<file path="src/rtl/jk_bank_ctrl.sv">
// jk_bank_ctrl: sequences j/k pins of an external reset-less jk_ff bank to
// clear, load, count up or count down, with load readback and wrap flags.
module jk_bank_ctrl #(
  parameter int unsigned WIDTH = 4,
  parameter int unsigned CNT_W = 8
) (
  input  logic             clk,
  input  logic             rst,
  input  logic             cmd_valid,
  output logic             cmd_ready,
  input  logic [2:0]       cmd_op,
  input  logic [WIDTH-1:0] cmd_data,
  input  logic [CNT_W-1:0] cmd_count,
  input  logic [WIDTH-1:0] q_in,
  output logic [WIDTH-1:0] j_out,
  output logic [WIDTH-1:0] k_out,
  output logic             busy,
  output logic             done,
  output logic [CNT_W-1:0] steps_left,
  output logic             load_err,
  output logic             wrapped,
  output logic             illegal
);

  localparam logic [2:0] OP_CLEAR = 3'd1;
  localparam logic [2:0] OP_LOAD  = 3'd2;
  localparam logic [2:0] OP_UP    = 3'd3;
  localparam logic [2:0] OP_DOWN  = 3'd4;

  typedef enum logic [1:0] {
    S_IDLE   = 2'd0,
    S_APPLY  = 2'd1,
    S_VERIFY = 2'd2,
    S_RUN    = 2'd3
  } state_t;

  state_t           r_state;
  state_t           w_next;
  logic [2:0]       r_op;
  logic [WIDTH-1:0] r_data;
  logic [CNT_W-1:0] r_steps;
  logic             r_done;
  logic             r_load_err;
  logic             r_wrapped;
  logic             r_illegal;

  logic             w_accept;
  logic             w_is_run;
  logic             w_done_next;
  logic [WIDTH-1:0] w_carry;
  logic [WIDTH-1:0] w_borrow;
  logic [WIDTH-1:0] w_expect;

  assign cmd_ready  = (r_state == S_IDLE) && !rst;
  assign w_accept   = cmd_valid && cmd_ready;
  assign w_is_run   = ((cmd_op == OP_UP) || (cmd_op == OP_DOWN)) && (cmd_count != '0);
  assign w_expect   = (r_op == OP_CLEAR) ? '0 : r_data;
  assign busy       = (r_state != S_IDLE);
  assign done       = r_done;
  assign steps_left = r_steps;
  assign load_err   = r_load_err;
  assign wrapped    = r_wrapped;
  assign illegal    = r_illegal;

  // Per-bit toggle enables: bit i toggles when all lower bits are ones (up) or zeros (down)
  always_comb begin
    w_carry     = '0;
    w_borrow    = '0;
    w_carry[0]  = 1'b1;
    w_borrow[0] = 1'b1;
    for (int i = 1; i < WIDTH; i++) begin
      w_carry[i]  = w_carry[i-1] & q_in[i-1];
      w_borrow[i] = w_borrow[i-1] & ~q_in[i-1];
    end
  end

  // Next state, done strobe and combinational j/k drive
  always_comb begin
    w_next      = r_state;
    w_done_next = 1'b0;
    j_out       = '0;
    k_out       = '0;
    case (r_state)
      S_IDLE: begin
        if (w_accept) begin
          if ((cmd_op == OP_CLEAR) || (cmd_op == OP_LOAD)) begin
            w_next = S_APPLY;
          end else if (w_is_run) begin
            w_next = S_RUN;
          end
        end
      end
      S_APPLY: begin
        w_next = S_VERIFY;
        if (r_op == OP_CLEAR) begin
          k_out = '1;
        end else begin
          j_out = r_data;
          k_out = ~r_data;
        end
      end
      S_VERIFY: begin
        w_next = S_IDLE;
      end
      S_RUN: begin
        if (r_steps <= CNT_W'(1)) begin
          w_next = S_IDLE;
        end
        if (r_op == OP_UP) begin
          j_out = w_carry;
          k_out = w_carry;
        end else begin
          j_out = w_borrow;
          k_out = w_borrow;
        end
      end
      default: w_next = S_IDLE;
    endcase
    w_done_next = (w_next == S_IDLE) && ((r_state != S_IDLE) || w_accept);
    if (rst) begin
      j_out = '0;
      k_out = '0;
    end
  end

  // State, latched command, step counter and sticky flags
  always_ff @(posedge clk) begin
    if (rst) begin
      r_state    <= S_IDLE;
      r_op       <= '0;
      r_data     <= '0;
      r_steps    <= '0;
      r_done     <= 1'b0;
      r_load_err <= 1'b0;
      r_wrapped  <= 1'b0;
      r_illegal  <= 1'b0;
    end else begin
      r_state <= w_next;
      r_done  <= w_done_next;
      if (w_accept) begin
        r_op       <= cmd_op;
        r_data     <= cmd_data;
        r_steps    <= w_is_run ? cmd_count : '0;
        r_load_err <= 1'b0;
        r_wrapped  <= 1'b0;
        r_illegal  <= (cmd_op > OP_DOWN);
      end else if (r_state == S_RUN) begin
        r_steps <= r_steps - CNT_W'(1);
        if ((r_op == OP_UP) && (&q_in)) begin
          r_wrapped <= 1'b1;
        end
        if ((r_op == OP_DOWN) && !(|q_in)) begin
          r_wrapped <= 1'b1;
        end
      end else if (r_state == S_VERIFY) begin
        if (q_in != w_expect) begin
          r_load_err <= 1'b1;
        end
      end
    end
  end

endmodule

</file>
<file path="config.mk">
export PLATFORM = asap7
export DESIGN_NAME = jk_bank_ctrl
export DESIGN_NICKNAME = d
export VERILOG_FILES = /design/src/rtl/jk_bank_ctrl.sv
export SDC_FILE = /design/constraint.sdc
export NUM_CORES = 1
export LEC_CHECK = 0
export ABC_AREA = 0
export BUFFER_PORTS_ARGS = -buffer_cell BUFx2_ASAP7_75t_R
export CAP_MARGIN = 20
export CORE_MARGIN = 1.2
export CORE_UTILIZATION = 45
export CORNER = BC
export CTS_BUF_LIST = BUFx4_ASAP7_75t_R BUFx8_ASAP7_75t_R BUFx16f_ASAP7_75t_R
export DETAILED_ROUTE_END_ITERATION = 8
export PLACE_DENSITY = 0.78
export SLEW_MARGIN = 20
export SYNTH_ARGS = -nofsm -noshare
export SYNTH_HDL_FRONTEND = slang
export SYNTH_SLANG_ARGS = --single-unit
</file>
<file path="constraint.sdc">
# times in ps, capacitances in fF
create_clock -name clk -period 240 [get_ports clk]
set_input_delay 0 -clock clk [delete_from_list [all_inputs] [get_ports clk]]
set_output_delay 0 -clock clk [all_outputs]
set_load 2 [all_outputs]
</file>
==> flow_results.org, run 1 <==
** Critical path
- Endpoint required time on the critical path :: 240 ps
- Worst Setup End Kind :: output port
- Among cell families on the critical path, the largest total delay comes from flip-flops.
- Capturing element of the worst setup path :: j_out[2]
- The critical path is of the register to output port type.
- The worst setup path is launched from a register.
- In this run the critical register-to-register path is launched from r_state[1]$_SDFF_PP0_.
- Of all nets on the critical path, the largest fanout is 12.
- Reg2Reg Capture Point :: steps_left[7]$_SDFFE_PP0P_
- Internal reg-to-reg setup slack :: 33 ps
- Critical Path Stages :: 5
- STA puts the critical path data arrival time at 220 ps.
- Worst setup startpoint :: r_state[1]$_SDFF_PP0_
- In this design, the stage delay of the slowest critical-path cell is 71 ps.
- The critical path contains buffers and inverters numbering 2 combined.
- Slowest CP cell :: DFFHQNx1_ASAP7_75t_R
- Worst reg2reg path depth :: 6
- CP cell instances :: NOR2x1 > BUFx3 > AND3x1 > OA21x2 > BUFx2

** Drt
- Detailed-routed wire length on M3 :: 221 um
- Post-DR vias/cell :: 6.49
- Once detail routing completed, the nets flagged for antenna violations numbered 0.
- Remaining DRCs :: 0
- M4 wirelength from detailed routing :: 43 um
- M2 Routed Length :: 170 um
- DRT iter0 DRCs :: 36
- After detailed routing, the average wire length per cell comes to 1.58 um.
- The final layout contains routed wiring with a total length of 468 um.
- DR vias :: 1928
- Count of TritonRoute iterations in the first routing pass :: 2

** Placed design
- Post-DP Area :: 25.0 sq um
- Post-DP HPWL :: 347 um
- Buffers on Ports :: 43
- Global placement routability congestion :: 0.501
- Total placed cells including tap cells :: 257

** Layout
- The finished cells cover 27.9 sq um.
- In the layout the commonest cells are BUFx2_ASAP7_75t_R, INVx1_ASAP7_75t_R, DFFHQNx1_ASAP7_75t_R.
- Area added between synthesis and finish :: 32.6%
- 0 antenna diodes ended up in the layout.
- The multi-input combinational cells in the finished layout cover a total of 12.9 sq um.
- Post-layout util :: 63.9%
- Fraction of layout instances using a drive strength above 1 :: 51.4%
- The library cell used most frequently in the layout, excluding fill and tap cells, is BUFx2_ASAP7_75t_R.
- Post-layout nets :: 272
- The sequential cells in the finished layout cover a total of 6.12 sq um.
- After filler insertion, the fill cell instance count of the layout stands at 232.
- Once layout is complete, the cells apart from fillers number 297.

** Timing
- Min cycle time layout :: 220 ps
- On the final layout, the worst clock skew is 1.96 ps.
- Setup violations remaining at the end of the flow were counted as 0.
- The final max-slew violation count is 0.
- At the pin with the least slew margin, the transition time is 77.5 ps.
- Setup total negative slack on the finished layout was measured at 0 ps.
- For this run, the top clock speed supported by timing is 4540 MHz.
- Setup repair after global routing missed its margin :: false
- Final hold violations :: 0
- Headroom to the max-slew limit :: 75.8%
- Fin crit share :: 91.9%

** Logic synthesis
- Complex-gate fraction of the synthesized area :: 29.5%
- After synthesis the netlist holds a flip-flop and latch count of 21.
- For this run, the number of Yosys warnings is 1.
- Per-instance average area after synthesis :: 0.123 sq um
- Top area cells in the synthesized netlist :: DFFHQNx1_ASAP7_75t_R, OA21x2_ASAP7_75t_R, INVx1_ASAP7_75t_R
- XOR/XNOR share of the synthesized area :: 3.87%
- Synthesized area :: 21.1 sq um
- The share of synthesized area in the top cell type comes to 29.0%.
- Cell type contributing the most total cell area after synthesis :: DFFHQNx1_ASAP7_75t_R
- Synth cell types :: 36
- After synthesis, the share of flip-flops with an asynchronous set or reset is 0%.
- After synthesis, the largest family of logic cells by area is compound AO/OA/AOI/OAI gates.
- Gate Count Post-Synth :: 172
- Post-synthesis simple-gate area fraction :: 27.6%
- After synthesis, flip-flops and latches occupy 29.0% of the total area.
- The number of nets in the synthesized netlist is 194.
- Main synth FF type :: DFFHQNx1_ASAP7_75t_R
- Synthesized-area fraction occupied by adder cells :: 0%

** GRT
- Summed over all layers, the global routing overflow is 0.
- Global routing used 6.94% of the available tracks across all layers.
- Vias in the first global route :: 1795
- Maximum number of pins on one net before global-route repair :: 16
- The first global-routing pass estimated 779 um of wire.

** Power and ir drop
- In this run the power spent charging and discharging nets is 0.000102 W.
- Power density normalized to cell area :: 11900 nW/um^2
- VDD sags by at most 3.02 mV.
- Switching power share of the total :: 30.7%
- Static leakage :: 17.2 nW
- Combinational Power Share :: 30.4%
- Of the total power, the clock network draws 23.0%.
- Power share of the sequential group :: 46.6%
- The internal portion of the total power is 0.000230 W.

** Hold path
- Hold crit path type :: primary input to register

** CTS
- CTS tree :: built
- Total number of H-tree levels :: 1
- Clock tree synthesis selected as its root buffer the cell BUFx4_ASAP7_75t_R.
- The longest clock path from root to sink contains 2 buffers.
- Clock-pin slew was measured on the worst setup and hold paths at 18 ps.
- For this design, the CTS-stage hold fixing added 36 buffers.
- The later pin in the worst-skew pair is clocked with a latency of 40 ps.
- Gates resized during post-CTS repair numbered 0.
- Counting every sink on the clock net gives 21.
- Setup bufs post-CTS :: 0
- Buffers inserted during clock tree synthesis total 3.

** Outcome
- Outcome :: complete, no violations

** Floorplanning
- The die is 9.24 um wide.
- The floorplan has 24 rows.
- The floorplan step defined a core boundary enclosing 43.7 sq um.
- The die covers 85.5 sq um.
- Measured along the y axis, the die boundary spans 9.24 um.
- I/O pins :: 44
- Initial core utilization :: 48.2%

** Job
- The tool flagged a number of max-cap violations equal to 0.
==> power groups by stage <==
stage | Combinational (W) | Sequential [W] | Clock, W
floorplan | 0.0000681 | 0.000157 | 0
global placement | 0.0000859 | 0.000159 | 0
detailed placement | 0.0000859 | 0.000159 | 0
CTS | 0.000101 | 0.000155 | 0.0000767
global route | 0.000105 | 0.000155 | 0.0000796
finish | 0.000101 | 0.000155 | 0.0000764
==> cell usage after synthesis (all sizes together) (2+ instances only) <==
master,n
NOR2,8
NAND2,7
AOI21,5
OR4,2
XNOR2,3
OA211,4
AO222,2
OR3,10
INV,23
OAI21,8
BUF,11
NOR3,3
OA21,16
DFFHQN,21
AO32,5
AOI211,3
XOR2,2
AO22,2
OR5,2
AND3,11
AO21,4
AND2,8
AND4,6
==> layer usage <==
layer | track usage, % | part of all wire [%]
M5 | 3.95 | 6.8
M2 | 14.5 | 36
M3 | 13.6 | 47
M7 | 0 | 0
M6 | 0 | 0
M4 | 1.74 | 9.2
==> stage by stage <==
step	hold slack [ps]	setup WS, ps	total power (W)
3_5_place_dp	17.2	46.0	0.000245
4_1_cts	0.0541	20.5	0.000332
2_1_floorplan	3.58	64.6	0.000225
5_1_grt	1.13	11.7	0.000340
3_3_place_gp	17.2	48.3	0.000245
6_report	0.565	19.5	0.000332
==> worst min-delay path by stage <==
stage,start,endpoint,slack (ps),depth (start not counted)
after CTS,cmd_count[3],steps_left[3]$_SDFFE_PP0P_,0.05,4
after floorplan,cmd_op[1],r_op[1]$_SDFFE_PP0P_,4,1
final,cmd_count[3],steps_left[3]$_SDFFE_PP0P_,0.6,4
after detailed placement,cmd_data[1],r_data[1]$_SDFFE_PP0P_,17,2
after global routing,cmd_count[3],steps_left[3]$_SDFFE_PP0P_,1,4
after global placement,cmd_data[3],r_data[3]$_SDFFE_PP0P_,17,2
==> worst reg2reg max path, stage delays in order, from the launching register on <==
cell                  delay (ps)
DFFHQNx1_ASAP7_75t_R          71
NOR2x1_ASAP7_75t_R            35
AND2x2_ASAP7_75t_R            31
AND3x1_ASAP7_75t_R            18
OR3x1_ASAP7_75t_R             23
AOI21x1_ASAP7_75t_R            8
BUFx2_ASAP7_75t_R             14
==> flip-flops by register name, indices dropped and copies added, names as in the netlist <==
name,count
done,1
illegal,1
load_err,1
r_data,4
r_op,3
r_state,2
steps_left,8
wrapped,1
==> kinds of logic after synthesis <==
| family | Yosys count |
|---|---|
| and+or+nand+nor | 60 |
| AOI/OAI and AO/OA | 52 |
| buffers and inverters | 34 |
| DFF | 21 |
| xor gates and xnor gates | 5 |
==> cell type report <==
class	count	share of cell area, %
timing repair buffer	84	22.2
sequential	21	21.9
tap	48	5.01
clock buffer	3	1.10
clock inverter	1	0.209
multi-input combinational	117	46.0
inverter	23	3.60
No activity file was read; power rests on OpenSTA's default activity.
==> inputs of run 2 (changes only) <==
==> constraint.sdc (replaced) <==
# times in ps, capacitances in fF
create_clock -name clk -period 220 [get_ports clk]
set_input_delay 0 -clock clk [delete_from_list [all_inputs] [get_ports clk]]
set_output_delay 0 -clock clk [all_outputs]
set_load 2 [all_outputs]
==> run 2 against run 1 <==
Sequential share of layout area is 0.069 points higher. First-iteration DRC count is 8.3% lower. Final cell count is 0.67% lower. Largest cell class unchanged. Count of clock-buffer cells in the layout is 1 higher. Critical path type unchanged.
==> flow_results.org, run 2 (synthesized netlist as in run 1, its figures left out) <==
** Outcome
- Outcome :: complete, no violations

** Floorplanning
- Full die area :: 85.5 sq um (unchanged)
- I/O pins :: 44 (unchanged)
- The floorplan die height is 9.24 um (unchanged).
- Placement row count :: 24 (unchanged)
- Initial core utilization :: 48.2% (unchanged)
- The horizontal die dimension came to 9.24 um (unchanged).
- The placeable core region came to 43.7 sq um (unchanged).

** GRT
- The global-route wire length before repair is 735 um (-5.6%).
- GR Util All Layers :: 6.46% (-0.48 points)
- The pin count of the biggest net entering global routing was 16 (unchanged).
- Vias in the first global route :: 1711 (-4.7%)
- The global-route congestion overflow total was 0 (unchanged).

** Power and ir drop
- The highest ir drop seen on vdd was 3.82 mV (+27%).
- Static leakage :: 17.3 nW (+0.18%)
- The ratio of total power to cell area is 13200 nW/um^2 (+11%).

** Drt
- The routed length on M3 is 226 um (+2.3%).
- DR vias :: 1887 (-2.1%)
- The detailed-route wire length per cell came to 1.55 um (-1.9%).
- The aggregate routed wire length was 456 um (-2.6%).
- M2 Routed Length :: 173 um (+1.8%)
- The post-route DRC violation count is 0 (unchanged).
- Count of TritonRoute iterations in the first routing pass :: 4 (+2)
- The number of nets with antenna violations after detailed routing was 0 (unchanged).
- The detailed router's first-iteration violation count was 33 (-8.3%).
- The detail-routed via count per cell came to 6.40 (-1.5%).
- Signal routing reaches up to M5.
- The amount of wire on M4 after detailed routing came to 32 um (-26%).

** Timing
- The routed design could run at a clock period as short as 209 ps.
- Post-Route Skew :: 2.07 ps (+0.117 ps)
- The worst hold slack came to 0.850 ps (+0.285 ps).
- Highest clock rate :: 4790 MHz
- The final max-slew violation count was 0 (unchanged).
- Final Setup Violations :: 0 (unchanged)
- Transition at the pin with the smallest max-transition slack :: 60.8 ps (-16.7 ps)
- Final hold violations :: 0 (unchanged)
- Setup repair after global routing missed its margin :: false
- Headroom to the max-slew limit :: 81.0% (+5.2 points)
- Final sum of negative setup slack :: 0 ps (unchanged)
- Setup slack of the critical path after layout :: 11.3 ps (-8.21 ps)
- The worst path uses 94.9% of the clock period.

** Placed design
- Total placed cells including tap cells :: 258 (+0.39%)
- Global placement routability congestion :: 0.493 (-1.6%)
- The total half-perimeter wirelength after legalization and detailed placement came to 344 um (-0.72%).
- The post-placement setup slack was 38.1 ps (-7.90 ps).
- Buffers on Ports :: 43 (unchanged)

** CTS
- The clock sink total came to 21 (unchanged).
- Setup bufs post-CTS :: 0 (unchanged)
- Largest buffer count on any clock path :: 2 (unchanged)
- Master cell of the clock root buffer :: BUFx4_ASAP7_75t_R
- The number of levels in the clock H-tree is 1 (unchanged).
- The latest clock arrival within the worst-skew pair was 39 ps (about the same).
- The clock-pin transition on the worst setup and hold timing paths was 18 ps (about the same).
- The total CTS buffers was 3 (unchanged).
- TritonCTS built the clock tree.

** Critical path
- The data required time at the worst endpoint is 220 ps (-20 ps).
- The critical path in this run is classified as register to output port.
- The endpoint arrival time on the critical path is 209 ps (-12 ps).
- The maximum fanout along the worst path was 8 (-4).
- STA classifies the critical path startpoint as a register.
- Worst Setup End Kind :: output port

** Layout
- Post-layout util :: 63.7% (-0.20 points)
- The number of non-filler instances in the completed layout was 295 (-0.67%).
- Fraction of layout instances using a drive strength above 1 :: 51.0% (-0.39 points)
- Relative to the synthesized area, the layout overhead comes to 32.2%.
- The total area of sequential cells was 6.12 sq um (unchanged).
- The number of nets in the layout was 270 (-0.74%).
- The count of filler cells inserted in the layout is 247 (+6.5%).
- The number of antenna repair diodes was 0 (unchanged).
- Most frequent cells in the layout :: BUFx2_ASAP7_75t_R, INVx1_ASAP7_75t_R, DFFHQNx1_ASAP7_75t_R
- Multi-input logic area :: 12.9 sq um (unchanged)
- Leading cell type in the layout, fill and taps excluded :: BUFx2_ASAP7_75t_R
- The number of flip-flops in the largest register was 8 (unchanged).

** Job
- Number of max-cap violations :: 0 (unchanged)

** Hold path
- Hold crit path type :: primary input to register
run 2: cell count changes in the layout (fill, tap and decap cells not counted), sizes merged:
| cell | delta |
|---|---|
| BUF | -1 |
| INV | -1 |
run 2: timing repair:
item	in CTS	in global routing
hold buffers	33	0
gates resized for setup	0	0
endpoints found under the hold margin	17	0
run 2: critical path: stages, from the launching register on:
cell                  delay (ps)
DFFHQNx1_ASAP7_75t_R          61
NOR2x1_ASAP7_75t_R            31
BUFx3_ASAP7_75t_R             24
AND3x1_ASAP7_75t_R            21
OA21x2_ASAP7_75t_R            17
BUFx2_ASAP7_75t_R             14
run 2: metal layers:
| metal | vias up | track usage [%] |
|---|---|---|
| M1 | 759 | - |
| M2 | 993 | 13.7 |
| M3 | 108 | 13.1 |
| M4 | 27 | 1.69 |
| M5 | 0 | 2.68 |
| M6 | 0 | 0 |
| M7 | - | 0 |
run 2: area by class of cell:
cell class | count | area share, %
timing repair buffer | 82 | 21.8
clock buffer | 4 | 1.47
sequential | 21 | 22.0
tap | 48 | 5.02
multi-input combinational | 117 | 46.2
inverter | 23 | 3.61
run 2: worst paths after layout:
check | from | endpoint | slack [ps] | cells after the start
setup / recovery | r_state[0]$_SDFF_PP0_ | k_out[2] | 11 | 5
hold / removal | cmd_count[4] | steps_left[4]$_SDFFE_PP0P_ | 0.9 | 4
setup reg to reg | r_state[0]$_SDFF_PP0_ | r_data[1]$_SDFFE_PP0P_ | 33 | 6
hold reg to reg | load_err$_SDFFE_PP0P_ | load_err$_SDFFE_PP0P_ | 43 | 2
run 2: through the flow:
step | total power [W] | instance area [sq um]
CTS | 0.000367 | 27.9
floorplan | 0.000246 | 21.1
global placement | 0.000268 | 25.0
finish | 0.000367 | 27.9
global route | 0.000376 | 27.9
detailed placement | 0.000268 | 25.0
run 2: power breakdown:
part | internal (W) | switching (W)
clock network | 0.0000436 | 0.0000453
registers | 0.000156 | 0.0000123
logic | 0.0000600 | 0.0000500
total | 0.000260 | 0.000108
